**src/rtl/fetch_pkg.sv**
```systemverilog
// Shared types and constants for the fetch stage: BTB entry layout,
// 2-bit PHT counter encodings and the counter update rule.
package fetch_pkg;

  localparam int PC_MSB  = 31;
  localparam int IDX_MSB = 7;
  localparam int BTB_MSB = 3;
  localparam int TAG_W   = PC_MSB - BTB_MSB - 2;
  localparam logic [31:0] FETCH_RESET_PC = 32'h0;

  typedef enum logic [1:0] {
    SNT = 2'b00,
    WNT = 2'b01,
    WT  = 2'b10,
    ST  = 2'b11
  } pht_state_e;

  typedef struct packed {
    logic              valid;
    logic [TAG_W-1:0]  tag;
    logic [PC_MSB:0]   target;
    logic              is_cond;
  } btb_entry_t;

  // Saturating 2-bit counter step.
  function automatic logic [1:0] pht_next(input logic [1:0] s, input logic taken);
    if (taken) return (s == ST) ? ST : s + 2'd1;
    else       return (s == SNT) ? SNT : s - 2'd1;
  endfunction

endpackage

```
**src/rtl/gshare_predictor.sv**
```systemverilog
// Gshare direction predictor: PHT of 2-bit counters indexed by PC ^ GHR,
// with a speculative history shift and a non-speculative restore on flush.
module gshare_predictor
  import fetch_pkg::*;
#(
  parameter int INDEX = IDX_MSB
) (
  input  logic             clk,
  input  logic             i_rst_n,
  input  logic [INDEX:0]   i_pc_bits,
  input  logic             i_spec_shift,
  input  logic             i_spec_bit,
  input  logic             i_restore,
  input  logic [INDEX:0]   i_restore_ghr,
  input  logic             i_upd_valid,
  input  logic             i_upd_taken,
  input  logic [INDEX:0]   i_upd_index,
  output logic [INDEX:0]   o_idx,
  output logic [1:0]       o_state
);

  localparam int PHT_N = 2 ** (INDEX + 1);

  logic [INDEX:0]   r_ghr;
  logic [1:0]       r_pht [PHT_N];
  logic [PHT_N-1:0] w_pht_we;
  logic [INDEX:0]   w_idx;

  assign w_idx   = i_pc_bits ^ r_ghr;
  assign o_idx   = w_idx;
  assign o_state = r_pht[w_idx];

  for (genvar gi = 0; gi < PHT_N; gi++) begin : g_pht_we
    assign w_pht_we[gi] = i_upd_valid && (i_upd_index == (INDEX + 1)'(gi));
  end

  // Restore outranks the speculative shift; a flush cycle never advances.
  always_ff @(posedge clk) begin
    if (!i_rst_n)          r_ghr <= '0;
    else if (i_restore)    r_ghr <= i_restore_ghr;
    else if (i_spec_shift) r_ghr <= {r_ghr[INDEX-1:0], i_spec_bit};
  end

  always_ff @(posedge clk) begin
    if (!i_rst_n) begin
      for (int i = 0; i < PHT_N; i++) r_pht[i] <= WNT;
    end else begin
      for (int i = 0; i < PHT_N; i++)
        if (w_pht_we[i]) r_pht[i] <= pht_next(r_pht[i], i_upd_taken);
    end
  end

endmodule

```
**src/rtl/instr_fetch.sv**
```systemverilog
// Fetch stage: PC register, direct-mapped BTB and gshare lookup, with outputs
// registered alongside the synchronous I-mem read so decode sees them aligned.
module instr_fetch
  import fetch_pkg::*;
#(
  parameter int          WIDTH    = PC_MSB,
  parameter int          INDEX    = IDX_MSB,
  parameter int          BTB_IDX  = BTB_MSB,
  parameter logic [31:0] RESET_PC = FETCH_RESET_PC
) (
  input  logic             clk,
  input  logic             globalReset_n,
  input  logic             freeze,
  input  logic             flush,
  input  logic [WIDTH:0]   flushPC,
  input  logic [INDEX:0]   restoreGHR,
  input  logic             updValid,
  input  logic             updIsCond,
  input  logic             updTaken,
  input  logic [INDEX:0]   updIndex,
  input  logic [WIDTH:0]   updPC,
  input  logic [WIDTH:0]   updTarget,
  output logic [WIDTH:0]   imemAddr,
  output logic [WIDTH:0]   instrPC,
  output logic [WIDTH:0]   predictedPCF,
  output logic [INDEX:0]   GHRIndex,
  output logic [1:0]       PHTState,
  output logic             redirect,
  output logic             fetchValid
);

  localparam int BTB_N = 2 ** (BTB_IDX + 1);

  logic [WIDTH:0]   r_pc;
  logic [WIDTH:0]   r_instr_pc;
  logic [WIDTH:0]   r_pred_pc;
  logic [INDEX:0]   r_ghr_index;
  logic [1:0]       r_pht_state;
  logic             r_redirect;
  logic             r_fetch_valid;
  btb_entry_t       r_btb [BTB_N];

  logic [BTB_N-1:0] w_btb_we;
  btb_entry_t       w_btb_wr;
  btb_entry_t       w_btb_rd;
  logic             w_hit;
  logic             w_taken;
  logic             w_advance;
  logic [WIDTH:0]   w_next_pc;
  logic [INDEX:0]   w_idx;
  logic [1:0]       w_pht_state;
  logic             w_unused;

  assign w_unused = ^updPC[1:0];

  // BTB lookup and next-PC prediction, all combinational on the PC register.
  assign w_btb_rd  = r_btb[r_pc[BTB_IDX+2:2]];
  assign w_hit     = w_btb_rd.valid && (w_btb_rd.tag == r_pc[WIDTH:BTB_IDX+3]);
  assign w_taken   = w_hit && (!w_btb_rd.is_cond || w_pht_state[1]);
  assign w_next_pc = w_taken ? w_btb_rd.target : r_pc + (WIDTH + 1)'(4);
  assign w_advance = !flush && !freeze;

  gshare_predictor #(.INDEX(INDEX)) u_gshare (
    .clk           (clk),
    .i_rst_n       (globalReset_n),
    .i_pc_bits     (r_pc[INDEX+2:2]),
    .i_spec_shift  (w_advance && w_hit && w_btb_rd.is_cond),
    .i_spec_bit    (w_taken),
    .i_restore     (flush),
    .i_restore_ghr (restoreGHR),
    .i_upd_valid   (updValid && updIsCond),
    .i_upd_taken   (updTaken),
    .i_upd_index   (updIndex),
    .o_idx         (w_idx),
    .o_state       (w_pht_state)
  );

  assign w_btb_wr = '{valid:   1'b1,
                      tag:     updPC[WIDTH:BTB_IDX+3],
                      target:  updTarget,
                      is_cond: updIsCond};

  for (genvar gi = 0; gi < BTB_N; gi++) begin : g_btb_we
    assign w_btb_we[gi] = updValid && updTaken &&
                          (updPC[BTB_IDX+2:2] == (BTB_IDX + 1)'(gi));
  end

  // Only taken resolutions allocate, so not-taken branches never pollute the BTB.
  always_ff @(posedge clk) begin
    if (!globalReset_n) begin
      for (int i = 0; i < BTB_N; i++) r_btb[i] <= '0;
    end else begin
      for (int i = 0; i < BTB_N; i++)
        if (w_btb_we[i]) r_btb[i] <= w_btb_wr;
    end
  end

  always_ff @(posedge clk) begin
    if (!globalReset_n) begin
      r_pc          <= RESET_PC[WIDTH:0];
      r_instr_pc    <= '0;
      r_pred_pc     <= '0;
      r_ghr_index   <= '0;
      r_pht_state   <= '0;
      r_redirect    <= 1'b0;
      r_fetch_valid <= 1'b0;
    end else if (flush) begin
      r_pc          <= flushPC;
      r_instr_pc    <= '0;
      r_pred_pc     <= '0;
      r_ghr_index   <= '0;
      r_pht_state   <= '0;
      r_redirect    <= 1'b0;
      r_fetch_valid <= 1'b0;
    end else if (!freeze) begin
      r_pc          <= w_next_pc;
      r_instr_pc    <= r_pc;
      r_pred_pc     <= w_next_pc;
      r_ghr_index   <= w_idx;
      r_pht_state   <= w_pht_state;
      r_redirect    <= w_taken;
      r_fetch_valid <= 1'b1;
    end
  end

  assign imemAddr     = r_pc;
  assign instrPC      = r_instr_pc;
  assign predictedPCF = r_pred_pc;
  assign GHRIndex     = r_ghr_index;
  assign PHTState     = r_pht_state;
  assign redirect     = r_redirect;
  assign fetchValid   = r_fetch_valid;

endmodule

```
**config.mk**
```make
export PLATFORM = asap7
export DESIGN_NAME = instr_fetch
export DESIGN_NICKNAME = d
export VERILOG_FILES = /design/src/rtl/fetch_pkg.sv /design/src/rtl/gshare_predictor.sv /design/src/rtl/instr_fetch.sv
export SDC_FILE = /design/constraint.sdc
export NUM_CORES = 2
export LEC_CHECK = 0
export BUFFER_PORTS_ARGS = -buffer_cell BUFx2_ASAP7_75t_R
export CORE_MARGIN = 1.5
export CORE_UTILIZATION = 40
export CORNER = BC
export DETAILED_ROUTE_END_ITERATION = 8
export HOLD_SLACK_MARGIN = 6.0
export PLACE_DENSITY_LB_ADDON = 0.1
export SYNTH_ARGS = -nofsm -noshare
export SYNTH_HDL_FRONTEND = slang
export SYNTH_HIERARCHICAL = 1
export SYNTH_MINIMUM_KEEP_SIZE = 0
export SYNTH_SLANG_ARGS = --single-unit
```
**constraint.sdc**
```tcl
# times in ps, capacitances in fF
create_clock -name clk -period 1100 [get_ports clk]
set_input_delay 220 -clock clk [delete_from_list [all_inputs] [get_ports clk]]
set_output_delay 220 -clock clk [all_outputs]
set_load 10 [all_outputs]
```
==> results.txt <==
----------------------------------------------------
[Die]
  DIE WIDTH ... 59.4 um
  Number of top-level design ports ... 227
  Die area ... 3520 um2
  Number of placement rows ... 208
  Initial core utilization ... 40.2%
  Area inside the core boundary ... 3160 um2
  Chip height ... 59.4 um

[Routing]
  Number of violations reported at the end of detailed-routing iteration 0 ... 2603
  Total iterations of the first detailed-routing run ... 4
  Per-cell routed wire length ... 3.54 um
  Number of antenna-violating nets in the routed design ... 0
  Via density per instance ... 8.95
  Total vias in the final route ... 98.4k
  Total DRC errors in the routed layout ... 0
  Total wire length ... 38.9 mm

[Synth]
  Async set or reset register ratio after synthesis ... 0%
  Leading area contributor after synthesis ... DFFHQNx1
  Dominant synthesized flop cell ... DFFHQNx1
  YS warnings ... 33
  Synthesized area divided by synthesized cell count ... 0.117 um2
  Number of synthesized register bits ... 1592
  Synth top area share ... 36.5%
  Cell count after synthesis ... 10.9k
  Cell area after synthesis ... 1270 um2
  Number of nets produced by synthesis ... 11.0k
  Portion of the post-synthesis area used by sequential elements ... 36.5%
  Synth cell types ... 42
  Dominant cells by area after synthesis ... DFFHQNx1, OA211x2, AO21x1

[Pwr]
  Post-route total power ... 5.32 mW
  Pwr/cell area ... 4100 nW/um2
  Worst vdd ir ... 2030 uV
  Leakage component of the power ... 935 nW

[Global routing]
  First-pass GRT wire length ... 54.3 mm
  Global-route usage over all layers ... 12.5%
  Via count of the first global-routing pass ... 85.2k
  Congestion Overflow GR ... 0
  Maximum number of pins on one net before global-route repair ... 150

[Final layout]
  Area of the multi-input gates ... 663 um2
  Final antenna diode count ... 0
  NumNets Final ... 10.4k
  Area growth from synthesis to layout ... 2.27%
  Layout cell share with drive strength beyond 1 ... 31.8%
  Most used cells in the layout excluding fill and tap cells ... INVx1, DFFHQNx1, AO21x1
  FF/Latch Area ... 464 um2
  Fill cell instance count of the final layout ... 15.5k
  Most frequent standard cell in the layout excluding fill and tap cells ... INVx1
  Post-route cell area ... 1300 um2

[Placed design]
  IO Port Bufs ... 224
  Placed inst area ... 1250 um2
  GP Congestion ... 0.584
  Post-Place Setup Slack ... 386 ps
  Dpl hpwl ... 22.7 mm

[STA]
  Final critical-path share of the clock period ... 66.4%
  Tightest slew margin relative to the limit ... -24.4%
  Max Clk Rate ... 1.37 GHz
  Pin slew with the least headroom to its limit ... 398 ps
  Endpoints failing setup ... 0
  Pins over their slew limit ... 91
  Final hold viol count ... 0
  Largest clock skew in the final design ... 14.4 ps
  Setup repair after global routing missed its margin ... false
  Post-Route Hold Slack ... 35.6 ps
  Clock period minus worst slack ... 730 ps
  Worst-case setup margin in the final layout ... 370 ps
  Final-layout setup total negative slack ... 0 ps

[Worst setup path]
  Largest stage delay, worst path ... 59 ps
  Crit-path cells ... INVx1, XOR2x2, INVx2, BUFx3, AND2x2, AO21x1, AOI211x1, OA33x2, AO32x1, OR3x1, AND3x1, OR2x2, INVx1, OR5x1, BUFx3, OR3x1, AO32x1
  Required arrival time at the worst endpoint ... 1192 ps
  Critical Path Start Type ... flip-flop
  Cell with the largest stage delay on the worst path ... BUFx3
  Arrival time at the worst endpoint ... 822 ps
  Crit path max fanout ... 51
  Number of buffer and inverter stages on the critical path ... 5
  Capturing element type of the critical path ... flip-flop
  Kind of cell with the highest combined delay on the critical path ... simple AND/OR/NAND/NOR gates
  CP Class ... flip-flop to flip-flop

[Clock network]
  Post-CTS sizing ... 0
  Number of levels the H-tree was split into ... 3
  CTS sink cnt ... 1592
  Number of hold buffers added after cts ... 0
  Number of buffers inserted during clock tree synthesis ... 95
  CTS root buffer ... BUFx16f
  TritonCTS clock tree ... done
  Worst-path clk slew ... 13 ps
  Clk buf depth ... 4
  Buffers inserted during post-CTS setup optimization ... 0
  Clock latency reported for the late side of the worst-skew pair ... 103 ps

[Job]
  Max_cap viols ... 0

[Status]
  Status ... finished with violations
  Failing checks ... slew limit

[Worst hold path]
  Hold crit path type ... flip-flop to flip-flop

----------------------------------------------------
## metrics by stage
step	util, %	cells
3_5_place_dp	39.4	10823
6_report	41.1	10994
3_3_place_gp	39.4	10823
5_1_grt	41.1	10994
4_1_cts	41.1	10992
2_1_floorplan	-	10852
## registers in the layout, summed over array words and instances (netlist names), named ones only
register,flops
PHTState,2
predictedPCF,32
u_gshare/r_ghr,8
u_gshare/r_pht,512
GHRIndex,8
r_btb,960
fetchValid,1
instrPC,32
imemAddr,32
redirect,1
## power breakdown
group | total [mW] | switching [mW] | internal, mW
registers | 2.28 | 0.0381 | 2.24
logic | 0.819 | 0.468 | 0.351
clock network | 2.23 | 0.859 | 1.37
total | 5.32 | 1.37 | 3.96
## Yosys cell counts (37+ instances only)
master and count:
INVx1 1626, BUFx2 973, DFFHQNx1 1592, OA21x2 661, NOR2x1 114, OA33x2 95
MAJx2 238, AO21x1 1219, AOI21x1 67, AND2x2 439, OR4x1 39, AND3x1 911
OAI21x1 37, OA211x2 1180, OR2x2 40, OR3x1 212, AO32x1 43, NAND2x1 1065
## routing by layer
layer | vias up | wire [um] | global-route usage, %
M7 | - | 0 | 0
M6 | 2 | 1 | 0
M3 | 5711 | 19500 | 26.9
M5 | 4 | 1180 | 2.37
M2 | 56466 | 14900 | 28.4
M1 | 35714 | - | -
M4 | 533 | 3330 | 2.75
## final timing paths
path                                              end             startpoint  slack, ps  cells after the start
worst min register to register  u_gshare/r_pht[38][0]  u_gshare/r_pht[38][0]         36                      1
worst min-delay path            u_gshare/r_pht[38][0]  u_gshare/r_pht[38][0]         36                      1
worst max register to register           imemAddr[13]            imemAddr[2]        370                     17
worst max-delay path                     imemAddr[13]            imemAddr[2]        370                     17
## cells by family after synthesis
family | Yosys count | share of synthesized area (%)
AO/OA/AOI/OAI | 3454 | 28.9
XOR/XNOR | 38 | 0.481
adder cells (fa/ha/maj) | 238 | 2.46
buffers and inverters | 2623 | 11.4
flip-flops | 1592 | 36.5
AND/OR/NAND/NOR | 2907 | 20.3
## cell type report
class	count	area share (%)
clock buffers	155	3.90
flip-flops and latches	1592	35.7
inverters	1628	5.49
multi-input cells	6637	51.0
clock inverters	14	0.175
repair buffers	342	2.26
well taps	626	1.40
Note: power is estimated with default switching activity, not from simulation.
